==> src/rtl/dither_frame_ctrl.sv <==
// dither_frame_ctrl: frame/line timing, visible qualifier, switch debounce and
// frame-aligned bypass/dither mode commit for the VGA dithering datapath.
// Optional frame counter enabled by defining DITH_FRAME_CNT_EN.
module dither_frame_ctrl #(
  parameter int unsigned H_VISIBLE  = 640,
  parameter int unsigned V_VISIBLE  = 480,
  parameter int unsigned DEB_CYCLES = 250000,
  parameter int unsigned PIPE_LAT   = 1
) (
  input  logic       clk,
  input  logic       rst,
  input  logic [9:0] hc,
  input  logic [9:0] vc,
  input  logic       sw_in,
  output logic       visible,
  output logic       dith_en,
  output logic       frame_start,
  output logic       line_start,
  output logic       err_clr,
  output logic       mode_pend,
  output logic [7:0] frame_cnt
);

  localparam int unsigned DEB_W = $clog2(DEB_CYCLES);

  typedef enum logic [1:0] {
    ST_BYPASS   = 2'd0,
    ST_PEND_ON  = 2'd1,
    ST_DITHER   = 2'd2,
    ST_PEND_OFF = 2'd3
  } state_t;

  logic             tick_c;
  logic             frame_start_q, frame_start_d;
  logic             line_start_q, line_start_d;
  logic             vis_r_q, vis_r_d;
  logic             sync1_q, sw_s_q;
  logic             sw_deb_q, sw_deb_d;
  logic [DEB_W-1:0] deb_cnt_q, deb_cnt_d;
  state_t           state_q, state_d;
  logic             dith_en_q, dith_en_d;
  logic             mode_pend_q, mode_pend_d;

  assign tick_c = (hc == 10'd0) && (vc == 10'd0);

  // Timing compares; out-of-range counters fall out as blanking naturally
  always_comb begin
    frame_start_d = tick_c;
    line_start_d  = (hc == 10'd0);
    vis_r_d       = (hc < 10'(H_VISIBLE)) && (vc < 10'(V_VISIBLE));
  end

  // Debounce: accept sw_s once it has disagreed with sw_deb for DEB_CYCLES samples
  always_comb begin
    sw_deb_d  = sw_deb_q;
    deb_cnt_d = '0;
    if (sw_s_q != sw_deb_q) begin
      if (deb_cnt_q == DEB_W'(DEB_CYCLES - 1)) begin
        sw_deb_d = sw_s_q;
      end else begin
        deb_cnt_d = deb_cnt_q + DEB_W'(1);
      end
    end
  end

  // Mode FSM: requests wait for frame start; a reverted request aborts first
  always_comb begin
    state_d = state_q;
    case (state_q)
      ST_BYPASS:   if (sw_deb_q)   state_d = ST_PEND_ON;
      ST_PEND_ON:  if (!sw_deb_q)  state_d = ST_BYPASS;
                   else if (tick_c) state_d = ST_DITHER;
      ST_DITHER:   if (!sw_deb_q)  state_d = ST_PEND_OFF;
      ST_PEND_OFF: if (sw_deb_q)   state_d = ST_DITHER;
                   else if (tick_c) state_d = ST_BYPASS;
      default:     state_d = ST_BYPASS;
    endcase
    dith_en_d   = (state_d == ST_DITHER) || (state_d == ST_PEND_OFF);
    mode_pend_d = (state_d == ST_PEND_ON) || (state_d == ST_PEND_OFF);
  end

  // State and output registers
  always_ff @(posedge clk or posedge rst) begin
    if (rst) begin
      frame_start_q <= 1'b0;
      line_start_q  <= 1'b0;
      vis_r_q       <= 1'b0;
      sync1_q       <= 1'b0;
      sw_s_q        <= 1'b0;
      sw_deb_q      <= 1'b0;
      deb_cnt_q     <= '0;
      state_q       <= ST_BYPASS;
      dith_en_q     <= 1'b0;
      mode_pend_q   <= 1'b0;
    end else begin
      frame_start_q <= frame_start_d;
      line_start_q  <= line_start_d;
      vis_r_q       <= vis_r_d;
      sync1_q       <= sw_in;
      sw_s_q        <= sync1_q;
      sw_deb_q      <= sw_deb_d;
      deb_cnt_q     <= deb_cnt_d;
      state_q       <= state_d;
      dith_en_q     <= dith_en_d;
      mode_pend_q   <= mode_pend_d;
    end
  end

  // Visible delay line aligning the qualifier with datapath latency
  generate
    if (PIPE_LAT == 0) begin : g_nopipe
      assign visible = vis_r_q;
    end else begin : g_pipe
      logic [PIPE_LAT-1:0] vis_sr_q, vis_sr_d;
      always_comb vis_sr_d = PIPE_LAT'({vis_sr_q, vis_r_q});
      // Shift register stages
      always_ff @(posedge clk or posedge rst) begin
        if (rst) vis_sr_q <= '0;
        else     vis_sr_q <= vis_sr_d;
      end
      assign visible = vis_sr_q[PIPE_LAT-1];
    end
  endgenerate

`ifdef DITH_FRAME_CNT_EN
  logic [7:0] frame_cnt_q, frame_cnt_d;
  always_comb frame_cnt_d = tick_c ? frame_cnt_q + 8'd1 : frame_cnt_q;
  // Frame counter, advances with each frame_start
  always_ff @(posedge clk or posedge rst) begin
    if (rst) frame_cnt_q <= 8'd0;
    else     frame_cnt_q <= frame_cnt_d;
  end
  assign frame_cnt = frame_cnt_q;
`else
  assign frame_cnt = 8'd0;
`endif

  assign frame_start = frame_start_q;
  assign err_clr     = frame_start_q;
  assign line_start  = line_start_q;
  assign dith_en     = dith_en_q;
  assign mode_pend   = mode_pend_q;

endmodule

==> config.mk <==
export PLATFORM = asap7
export DESIGN_NAME = dither_frame_ctrl
export DESIGN_NICKNAME = d
export VERILOG_FILES = /design/src/rtl/dither_frame_ctrl.sv
export SDC_FILE = /design/constraint.sdc
export NUM_CORES = 1
export LEC_CHECK = 0
export BUFFER_PORTS_ARGS = -buffer_cell BUFx2_ASAP7_75t_R
export CAP_MARGIN = 30
export CORE_MARGIN = 1
export CORE_UTILIZATION = 35
export CORNER = TC
export CTS_CLUSTER_SIZE = 10
export DETAILED_ROUTE_END_ITERATION = 12
export GPL_ROUTABILITY_DRIVEN = 0
export GPL_TIMING_DRIVEN = 0
export PLACE_DENSITY = 0.65
export RECOVER_POWER = 25
export SLEW_MARGIN = 40
export SYNTH_ARGS = -nofsm -noshare
export SYNTH_HDL_FRONTEND = slang
export SYNTH_SLANG_ARGS = --single-unit
export TNS_END_PERCENT = 5
==> constraint.sdc <==
# times in ps, capacitances in fF
create_clock -name clk -period 790 [get_ports clk]
set_input_delay 197.5 -clock clk [delete_from_list [all_inputs] [get_ports clk]]
set_output_delay 197.5 -clock clk [all_outputs]
set_load 3 [all_outputs]
### Yosys cells after proc, flatten, opt, wreduce, memory -nomap -nowiden

Index checks and enable logic that the tools add are counted.

| operators by class | value |
|---|---|
| add/subtract/negate cells | 1 |
| order comparisons | 2 |
| equality and inequality tests | 8 |
| multiplexer cells | 9 |
| reduce and logical (&&, ||, !) cells | 8 |

Operator list:

| kind | number |
|---|---|
| 18-bit 2-to-1 mux | 2 |
| 10-bit zero test | 2 |
| 18-bit by 1-bit adder with 18-bit output (second input constant) | 1 |
| 18-bit == test (second input constant) | 1 |
| 2-bit 2-to-1 mux | 6 |
| 10-bit less-than comparator (second input constant) | 1 |
| 10-bit by 9-bit less-than comparator with 1-bit output (second input constant) | 1 |
| 2-bit == test (second input constant) | 4 |
| 2-bit case mux with 4 select lines | 1 |
| 2-bit by 1-bit == test with 1-bit output (second input constant) | 2 |
| 1-bit logical AND | 2 |
| 2-bit zero test | 1 |
| 1-bit logical OR | 2 |
| 2-bit AND reduction | 1 |
| 1-bit != test | 1 |

| storage, ports and cells | value |
|---|---|
| flip-flop bits (word level) | 29 |
| output and inout bits | 14 |

### Logic depth before layout (Yosys ltp)

Gate-level depths: netlist (run 1).

| depth | value |
|---|---|
| depth in word-level cells | 7 |
| depth in mapped cells | 6 |
| gate-level depth less buffers | 4 |

### Worst setup path after synthesis (run 1)

Ideal clock, no wire load.

| timing path | value |
|---|---|
| path type | input to register |
| start point | in hc[0] |
| end point | reg dith_en_q (netlist: dith_en) |
| library setup time | 8.4 ps |
| data arrival time | 338.9 ps |
| setup slack | 442.7 ps |
| stages on the path | 4 |
| path buffers | 0 |
| cell sequence | OR4x1 OR4x1 OR4x1 OA21x2 |

| on the way | value |
|---|---|
| cells in the longest elaborated chain, start to end | 7 |
| elaborated cells between the ends (all ways) | 10 |

RTL lines:

| element | RTL line | source |
|---|---|---|
| from (decl) | 12 | `input logic [9:0] hc,` |
| 10-bit zero test (*) | 44 | `assign tick_c = (hc == 10'd0) && (vc == 10'd0);` |
| 1-bit logical AND (*) | 44 |  |
| 2-bit 2-to-1 mux, on equally long branches | 75, 72 |  |
| 2-bit 2-to-1 mux, on equally long branches | 74, 71 |  |
| 2-bit case mux with 4 select lines (*) | 69 | `case (state_q)` |
| 2-bit == test | 78 | `dith_en_d = (state_d == ST_DITHER) \|\| (state_d == ST_PEND_OFF);` |
| 1-bit logical OR (*) | 78 |  |
| to (signal assigned) | 104 | `dith_en_q <= dith_en_d;` |
| to (decl) | 41 | `logic dith_en_q, dith_en_d;` |

Every way passes the cells marked *; elsewhere a longest branch is shown, timed or not.
A chain may end at the register's enable or synchronous reset.

### Worst setup path after layout (run 1)

| timing path | value |
|---|---|
| start point | reg frame_start_q (netlist: err_clr) |
| end point | out frame_start |

RTL lines:

| element | RTL line | source |
|---|---|---|
| from (decl) | 34 | `logic frame_start_q, frame_start_d;` |
| from (signal assigned) | 96 | `frame_start_q <= frame_start_d;` |
| to (decl) | 17 | `output logic frame_start,` |

No word-level cell between the ends.

==> summary.txt, run 1 <==
Synthesis
  • Distinct cells, synth: 28
  • Synth Cell Area: 21.2 sq um
  • Leading area contributor after synthesis: DFFASRHQNx1
  • Post-synthesis cell count: 146
  • Yosys Warn Count: 1
  • Top post-synthesis cells by area: DFFASRHQNx1 (48%), OR4x1 (6.7%), INVx1 (5.2%), OR3x1 (3.7%), BUFx2 (3.4%)
  • Flops & latches, synth: 27
  • Fraction of registers with async set/reset: 1.00
  • Top_reg_cell synth: DFFASRHQNx1
  • Syn Area/Cell: 0.145 sq um
  • Seq/Total Area, Yosys: 0.483
  • Share of the synthesized area in the top cell type: 0.483

Power
  • Pwr Density: 1850 nW/um^2
  • Clock power share: 0.339
  • Power Internal: 32.6 uW
  • P_leak: 17.4 nW
  • Sequential Power Share: 0.507
  • Sw power: 16.4 uW
  • Peak supply drop: 541 uV
  • Sw Ratio: 0.335
  • Overall Power: 49.1 uW
  • Comb pwr share: 0.155

Worst setup path
  • Cell mode on critical path: BUFx2
  • CP arrival: 168 ps
  • Critical Path, Cell by Cell: INVx1 -> BUFx2 -> BUFx2
  • CP max stage delay: 63 ps
  • Slowest CP cell: DFFASRHQNx1
  • CP Class: reg2out
  • Critical Path RT: 593 ps
  • R2R setup slack: 503 ps
  • Critical path endpoint category: primary output
  • Critical Path Start Type: flop
  • Max FO, Critical Path: 2

Routing
  • WL/cell: 1.45 um
  • Highest Signal Layer: M5
  • M2 WL: 149 um
  • Total number of vias: 1533
  • M4 wire length: 23 um
  • Number of remaining DRC errors: 0
  • DR pass1 iterations: 3
  • Detail Route Antenna Nets: 0
  • WL M3: 177 um
  • Via density per instance: 5.74
  • Iteration-0 DRC Markers: 15
  • Final WL: 386 um

Clock network
  • Clk root buf: BUFx2
  • Htree depth: 1
  • Hold_buf cts: 0
  • Clock sinks: 27
  • Clock Latency Late Sink: 51 ps
  • Clock buffer depth: 2
  • Clk slew on worst S/H paths: 44 ps
  • CTS Buf Count: 3
  • CTS tree: done
  • Number of setup buffers added after CTS: 0
  • # resized after CTS: 0

Die
  • Core Region: 58.4 sq um
  • Die X: 9.78 um
  • DIE AREA: 95.6 sq um
  • Starting Density: 0.363
  • Row count: 28
  • Die Ht: 9.78 um
  • IO Pins: 37

Cells and area
  • P&R area growth vs syn: 25.6%
  • Nets: 235
  • Most common cell after layout, fill and taps aside: BUFx2
  • Design area: 26.6 sq um
  • Max reg flops: 18
  • Share of cells above drive strength 1: 0.289
  • Most frequent cells in the layout: BUFx2 (42), DFFASRHQNx1 (27), TIEHIx1 (27), INVx1 (25), OR4x1 (14)
  • Top reg by flops: deb_cnt_q
  • Fin util: 0.455
  • Antenna fix cells: 0

Worst hold path
  • HP Class: reg2reg

Timing
  • Worst-margin pin slew: 225 ps
  • Final hold vios: 0
  • Slew HR: 0.296
  • Slew Limit Fails: 0
  • Final Skew: 5.93 ps
  • Setup violators final: 0
  • Fmax achieved: 2740 MHz
  • RSZ-0062 raised after global routing: false
  • Setup_tns: 0 ps
  • Setup WS post-layout: 424 ps
  • Period utilization: 0.463
  • Period minus WS final: 366 ps

Placement
  • Dpl ws: 420 ps
  • DPL Wire Length: 296 um
  • PortBufs: 28
  • Post-place instance area: 26.3 sq um

GRT
  • First-pass GRT wire length: 641 um
  • Vias in the first global route: 1501
  • Largest net degree at the start of global routing: 28
  • Grt total ovfl: 0
  • GRT Util Overall: 0.0503

Run status
  • Run status: finished clean

Job
  • Max Cap Viol: 0
==> per-layer routing <==
layer	global-route usage	vias up
M7	0	-
M4	0.0172	35
M5	0.0253	0
M1	-	593
M6	0	0
M3	0.0956	79
M2	0.109	826
==> stage by stage <==
| stage | hold WS (ps) | std cells |
|---|---|---|
| after CTS | 45.6 | 267 |
| after floorplan | 46.6 | 179 |
| after global placement | 46.7 | 263 |
| final | 44.7 | 267 |
| after global routing | 46.1 | 267 |
| after detailed placement | 47.6 | 263 |
==> synth_stat cells (2+ instances only) <==
| cell | count |
|---|---|
| AND2x2 | 3 |
| NAND2x1 | 4 |
| OR4x1 | 14 |
| AO31x2 | 2 |
| XNOR2x2 | 3 |
| XOR2x2 | 2 |
| AND5x1 | 2 |
| OA211x2 | 2 |
| DFFASRHQNx1 | 27 |
| AND3x1 | 8 |
| NOR2x1 | 3 |
| BUFx2 | 10 |
| OR5x1 | 4 |
| INVx1 | 25 |
| OR3x1 | 9 |
| OAI21x1 | 6 |
| AOI21x1 | 2 |
| NOR3x1 | 3 |
| AND4x1 | 6 |
| OA21x2 | 3 |
==> worst max-delay path, delay by kind of cell (launching register included) <==
family	cells	cell delay (ps)
flops	1	63
buf+inv	3	54
==> final cells by class <==
type	count	area [sq um]
Fill cell	319	31.8
Sequential cell	27	10.2
Multi-Input combinational cell	80	8.79
Timing Repair Buffer	28	2.04
Tap cell	56	1.63
Tie cell	35	1.53
Inverter	25	1.09
Buffer	12	0.962
Clock buffer	4	0.292
==> kinds of logic after synthesis <==
logic type	after synthesis	share of synthesized area
xor+xnor	6	0.0461
flops	27	0.483
other cells	2	0.00413
compound gates	16	0.0957
simple gates	58	0.273
buf+inv	37	0.0971
==> path summary, 6_finish.rpt <==
check                                       start                      end  depth (start not counted)
max reg2reg                deb_cnt_q[0]$_DFF_PP0_  deb_cnt_q[16]$_DFF_PP0_                          5
min                             sync1_q$_DFF_PP0_         sw_s_q$_DFF_PP0_                          1
max                             err_clr$_DFF_PP0_              frame_start                          3
min reg2reg                     sync1_q$_DFF_PP0_         sw_s_q$_DFF_PP0_                          1
min in group asynchronous                     rst        err_clr$_DFF_PP0_                          2
max in group asynchronous                     rst  deb_cnt_q[14]$_DFF_PP0_                          2
==> power by group through the flow <==
stage,Combinational (mW),Sequential (mW),Clock (mW)
finish,0.00759,0.0249,0.0166
global route,0.00809,0.0249,0.0181
CTS,0.00758,0.0249,0.0174
detailed placement,0.00758,0.0258,0
global placement,0.00752,0.0258,0
floorplan,0.00506,0.0257,0
Power figures use the tool's default switching activity.
==> run 2, diff against run 1 <==
--- a/config.mk
+++ b/config.mk
@@ -14,7 +14,7 @@
 export DETAILED_ROUTE_END_ITERATION = 12
 export GPL_ROUTABILITY_DRIVEN = 0
 export GPL_TIMING_DRIVEN = 0
-export PLACE_DENSITY = 0.65
+export PLACE_DENSITY = 0.67
 export RECOVER_POWER = 25
 export SLEW_MARGIN = 40
 export SYNTH_ARGS = -nofsm -noshare
==> constraint.sdc (replaced) <==
# times in ps, capacitances in fF
create_clock -name clk -period 305 [get_ports clk]
set_input_delay 76.25 -clock clk [delete_from_list [all_inputs] [get_ports clk]]
set_output_delay 76.25 -clock clk [all_outputs]
set_load 3 [all_outputs]
==> run 2 against run 1 <==
  * Combinational power increased to 2.6 times the previous value
  * Highest routed layer unchanged
  * Final cell count unchanged
  * Sequential power grew to 2.6 times the previous value
  * Register-to-register slack worse by 480 ps
  * Core utilization stayed put
  * First-iteration DRC count fell by 27%
  * Worst hold slack got worse by 29 ps
  * Clock-buffer cell count stayed put
  * Via count fell by 0.39%
==> summary.txt, run 2 (synthesis gave the netlist of run 1 again) <==
Cells and area
  • Top reg by flops: deb_cnt_q
  • Fillers: 310 (-2.8%)
  • Antenna fix cells: 0 (unchanged)
  • Share of cells above drive strength 1: 0.289 (unchanged)
  • Most common cell after layout, fill and taps aside: BUFx2
  • Max reg flops: 18 (unchanged)
  • Most frequent cells in the layout: BUFx2 (42), DFFASRHQNx1 (27), TIEHIx1 (27), INVx1 (25), OR4x1 (14)
  • P&R area growth vs syn: 25.6% (unchanged)
  • Nets: 235 (unchanged)

Placement
  • DPL Wire Length: 302 um (+2.1%)
  • PortBufs: 28 (unchanged)

Power
  • P_leak: 17.4 nW (unchanged)
  • Peak supply drop: 1330 uV (+150%)
  • Overall Power: 128 uW (+160%)
  • Pwr Density: 4830 nW/um^2 (+160%)

Worst setup path
  • Slowest CP cell: DFFASRHQNx1
  • Max FO, Critical Path: 8 (+6)
  • Critical Path Start Type: flop
  • Critical path's top delay family: simple AND/OR/NAND/NOR gates
  • Critical Path RT: 358 ps (-235 ps)
  • CP max stage delay: 88 ps (+24 ps)
  • Buffers & Inverters on Critical Path: 1 (-2)
  • Critical Path, Cell by Cell: OR4x1 -> OR3x1 -> BUFx3 -> OR5x1 -> AND4x2
  • Critical path endpoint category: flop
  • CP arrival: 340 ps (+172 ps)
  • R2R setup slack: 18 ps (-485 ps)
  • CP Class: reg2reg

Clock network
  • Hold_buf cts: 0 (unchanged)
  • Clock Latency Late Sink: 51 ps (about the same)
  • Number of setup buffers added after CTS: 0 (unchanged)
  • Clock sinks: 27 (unchanged)
  • Clk slew on worst S/H paths: 45 ps (about the same)
  • CTS Buf Count: 3 (unchanged)
  • Htree depth: 1 (unchanged)
  • Clock buffer depth: 2 (unchanged)
  • Clk root buf: BUFx2
  • CTS tree: done
  • # resized after CTS: 0 (unchanged)

Timing
  • Fmax achieved: 3490 MHz
  • Worst-margin pin slew: 230 ps (+4.52 ps)
  • Setup violators final: 0 (unchanged)
  • Setup_tns: 0 ps (unchanged)
  • Period utilization: 0.940
  • Slew Limit Fails: 0 (unchanged)
  • Period minus WS final: 287 ps
  • RSZ-0062 raised after global routing: false
  • Final hold vios: 0 (unchanged)
  • Slew HR: 0.282 (-0.0141)
  • Final Skew: 4.98 ps (-0.954 ps)

GRT
  • Grt total ovfl: 0 (unchanged)
  • First-pass GRT wire length: 658 um (+2.7%)
  • Largest net degree at the start of global routing: 28 (unchanged)
  • GRT Util Overall: 0.0526 (+0.00229)
  • Vias in the first global route: 1479 (-1.5%)

Die
  • IO Pins: 37 (unchanged)
  • Core Region: 58.4 sq um (unchanged)
  • Die Ht: 9.78 um (unchanged)
  • Row count: 28 (unchanged)
  • Starting Density: 0.363 (unchanged)
  • Die X: 9.78 um (unchanged)
  • DIE AREA: 95.6 sq um (unchanged)

Routing
  • Iteration-0 DRC Markers: 11 (-4)
  • DR pass1 iterations: 3 (unchanged)
  • Via density per instance: 5.72 (-0.39%)
  • Number of remaining DRC errors: 0 (unchanged)
  • Detail Route Antenna Nets: 0 (unchanged)
  • Final WL: 395 um (+2.3%)
  • WL/cell: 1.48 um (+2.3%)
  • Total number of vias: 1527 (-0.39%)

Job
  • Max Cap Viol: 0 (unchanged)

Run status
  • Run status: finished clean

Worst hold path
  • HP Class: in2reg
## run 2: cell counts in the layout (fill, tap and decap cells not counted)
No cell type changed its count.
## run 2: power by group
group	internal [mW]	switching, mW	leakage, nW
logic	0.00853	0.0111	13.2
registers	0.0625	0.00192	3.96
clock network	0.0135	0.0308	0.273
total	0.0845	0.0438	17.4
## run 2: final timing paths
kind | from | to | cells after the start
min in group asynchronous | rst | g_pipe.vis_sr_d$_DFF_PP0_ | 2
setup reg to reg | deb_cnt_q[0]$_DFF_PP0_ | deb_cnt_q[16]$_DFF_PP0_ | 5
hold / removal | sw_in | sync1_q$_DFF_PP0_ | 1
max in group asynchronous | rst | deb_cnt_q[8]$_DFF_PP0_ | 2
hold reg to reg | sync1_q$_DFF_PP0_ | sw_s_q$_DFF_PP0_ | 1
setup / recovery | deb_cnt_q[0]$_DFF_PP0_ | deb_cnt_q[16]$_DFF_PP0_ | 5
## run 2: area by class of cell
class	count	area [sq um]	area share
clock buffer	4	0.292	0.0110
sequential	27	10.2	0.385
buffer	12	0.962	0.0362
inverter	25	1.09	0.0411
multi-input combinational	80	8.79	0.331
tie	35	1.53	0.0576
tap	56	1.63	0.0614
timing repair buffer	28	2.04	0.0768
## run 2: metrics by stage
stage                     std cells  cell area, sq um  setup slack, ps  hold WS, ps   util
after floorplan                 179              22.6             38.6         46.6      -
after global placement          263              26.3             23.7         46.7  0.450
after detailed placement        263              26.3             22.0         47.0  0.451
after CTS                       267              26.6             17.1         15.7  0.456
after global routing            267              26.6             7.95         14.1  0.455
final                           267              26.6             18.4         16.1  0.455
## run 2: routing by layer
metal,global-route usage,vias to the layer above,wire length [um]
M1,-,591,-
M2,0.116,815,151
M3,0.0972,83,178
M4,0.0113,38,27
M5,0.0349,0,38
M6,0,0,0
M7,0,-,0
==> run 3, diff against run 2 <==
--- a/config.mk
+++ b/config.mk
@@ -7,6 +7,8 @@
 export LEC_CHECK = 0
 export BUFFER_PORTS_ARGS = -buffer_cell BUFx2_ASAP7_75t_R
 export CAP_MARGIN = 30
+export CELL_PAD_IN_SITES_DETAIL_PLACEMENT = 0
+export CELL_PAD_IN_SITES_GLOBAL_PLACEMENT = 1
 export CORE_MARGIN = 1
 export CORE_UTILIZATION = 35
 export CORNER = TC
@@ -14,7 +16,7 @@
 export DETAILED_ROUTE_END_ITERATION = 12
 export GPL_ROUTABILITY_DRIVEN = 0
 export GPL_TIMING_DRIVEN = 0
-export PLACE_DENSITY = 0.67
+export PLACE_DENSITY = 0.79
 export RECOVER_POWER = 25
 export SLEW_MARGIN = 40
 export SYNTH_ARGS = -nofsm -noshare
==> run 3 against run 2 <==
  * Maximum frequency grew 2.2%
  * Via count is 2.9% lower
  * Final cell count unchanged
  * Sequential share of layout area down 0.19 points
  * Critical path depth is the same
  * Setup slack better by 6.1 ps
  * Sequential power hardly changed
  * Global-route usage is 0.39 points lower
  * Cell area grew 0.49%
  * Wire length fell by 5.1%
  * Flip-flop and latch count stayed put
  * Largest power group unchanged
==> summary.txt, run 3 (synthesis gave the netlist of run 1 again) <==
GRT
  • Vias in the first global route: 1450 (-2.0%)
  • GRT Util Overall: 0.0486 (-0.00393)
  • First-pass GRT wire length: 619 um (-5.9%)
  • Largest net degree at the start of global routing: 28 (unchanged)
  • Grt total ovfl: 0 (unchanged)

Clock network
  • Clock sinks: 27 (unchanged)
  • Number of setup buffers added after CTS: 0 (unchanged)
  • Htree depth: 1 (unchanged)
  • Clk root buf: BUFx2
  • Clk slew on worst S/H paths: 47 ps (+2 ps)
  • CTS Buf Count: 3 (unchanged)
  • Clock Latency Late Sink: 52 ps (about the same)
  • Clock buffer depth: 2 (unchanged)
  • CTS tree: done
  • # resized after CTS: 0 (unchanged)
  • Hold_buf cts: 0 (unchanged)

Routing
  • Final WL: 375 um (-5.1%)
  • Number of remaining DRC errors: 0 (unchanged)
  • Detail Route Antenna Nets: 0 (unchanged)
  • Total number of vias: 1483 (-2.9%)
  • Iteration-0 DRC Markers: 25 (+14)
  • WL/cell: 1.40 um (-5.1%)
  • DR pass1 iterations: 2 (-1)
  • Via density per instance: 5.55 (-2.9%)

Cells and area
  • Nets: 235 (unchanged)
  • Fin util: 0.458 (+0.00225)
  • Antenna fix cells: 0 (unchanged)
  • Design area: 26.7 sq um (+0.49%)
  • Most common cell after layout, fill and taps aside: BUFx2
  • Most frequent cells in the layout: BUFx2 (41), DFFASRHQNx1 (27), TIEHIx1 (27), INVx1 (25), OR4x1 (14)
  • Finished Layout Cells: 267 (unchanged)
  • Top reg by flops: deb_cnt_q
  • Max reg flops: 18 (unchanged)
  • P&R area growth vs syn: 26.2%
  • Share of cells above drive strength 1: 0.289 (unchanged)

Power
  • Comb pwr share: 0.141 (-0.012)
  • Clock power share: 0.396 (+0.051)
  • Power Internal: 95.0 uW (+12%)
  • Peak supply drop: 1500 uV (+13%)
  • Sw power: 44.0 uW (+0.33%)
  • Pwr Density: 5200 nW/um^2 (+7.8%)
  • Sw Ratio: 0.316 (-0.0251)
  • Sequential Power Share: 0.463 (-0.039)
  • P_leak: 17.7 nW (+1.4%)

Die
  • DIE AREA: 95.6 sq um (unchanged)
  • Die X: 9.78 um (unchanged)
  • IO Pins: 37 (unchanged)
  • Row count: 28 (unchanged)
  • Starting Density: 0.363 (unchanged)
  • Die Ht: 9.78 um (unchanged)
  • Core Region: 58.4 sq um (unchanged)

Worst setup path
  • Max FO, Critical Path: 8 (unchanged)
  • Critical Path Start Type: flop
  • CP arrival: 334 ps (-5 ps)
  • Critical path endpoint category: flop
  • Critical Path RT: 359 ps (about the same)
  • R2R setup slack: 25 ps (+6 ps)
  • CP Class: reg2reg

Timing
  • Setup violators final: 0 (unchanged)
  • WHS: 14.7 ps (-1.36 ps)
  • Period utilization: 0.920 (-0.0201)
  • Setup_tns: 0 ps (unchanged)
  • Worst-margin pin slew: 228 ps (-1.82 ps)
  • Period minus WS final: 280 ps (-6.13 ps)
  • Slew Limit Fails: 0 (unchanged)
  • Final hold vios: 0 (unchanged)
  • Fmax achieved: 3570 MHz (+2.2%)
  • RSZ-0062 raised after global routing: false
  • Slew HR: 0.288 (+0.00570)
  • Final Skew: 6.46 ps (+1.48 ps)

Placement
  • Post-place instance area: 26.3 sq um (unchanged)
  • DPL Wire Length: 287 um (-5.0%)
  • PortBufs: 28 (unchanged)
  • Inst Count DP: 263 (unchanged)

Job
  • Max Cap Viol: 0 (unchanged)

Worst hold path
  • HP Class: in2reg

Run status
  • Run status: finished clean
run 3: final timing paths:
kind / cells after the start / startpoint / to
setup reg to reg: 5 / deb_cnt_q[0]$_DFF_PP0_ / deb_cnt_q[16]$_DFF_PP0_
setup / recovery: 5 / deb_cnt_q[0]$_DFF_PP0_ / deb_cnt_q[16]$_DFF_PP0_
min in group asynchronous: 2 / rst / line_start$_DFF_PP0_
hold reg to reg: 1 / sync1_q$_DFF_PP0_ / sw_s_q$_DFF_PP0_
max in group asynchronous: 2 / rst / deb_cnt_q[2]$_DFF_PP0_
hold / removal: 1 / sw_in / sync1_q$_DFF_PP0_
run 3: area by class of cell:
type | instances | area, sq um
Sequential cell | 27 | 10.2
Multi-Input combinational cell | 80 | 8.79
Tie cell | 35 | 1.53
Tap cell | 56 | 1.63
Clock buffer | 4 | 0.423
Buffer | 12 | 0.962
Fill cell | 317 | 31.7
Inverter | 25 | 1.09
Timing Repair Buffer | 28 | 2.04
run 3: stage by stage:
step | power, mW | worst slack (ps)
floorplan | 0.0797 | 38.6
global placement | 0.0861 | 24.9
detailed placement | 0.0863 | 25.2
CTS | 0.141 | 24.0
global route | 0.144 | 15.8
finish | 0.139 | 24.5
run 3: per-layer routing:
layer,routed length (um),vias up,GRT usage
M7,0,-,0
M3,169,90,0.0892
M4,34,35,0.0172
M2,143,766,0.108
M5,28,0,0.0253
M1,-,592,-
M6,0,0,0
run 3: power groups by stage:
| stage | registers, mW | logic (mW) | clock network, mW |
|---|---|---|---|
| after floorplan | 0.0666 | 0.0131 | 0 |
| after global placement | 0.0668 | 0.0193 | 0 |
| after detailed placement | 0.0668 | 0.0195 | 0 |
| after CTS | 0.0644 | 0.0196 | 0.0568 |
| after global routing | 0.0645 | 0.0210 | 0.0590 |
| final | 0.0643 | 0.0196 | 0.0550 |
run 3: critical path: stages (launching register included):
cell	delay [ps]
DFFASRHQNx1	87
OR4x1	65
OR3x1	37
BUFx3	26
OR5x1	48
AND4x2	20
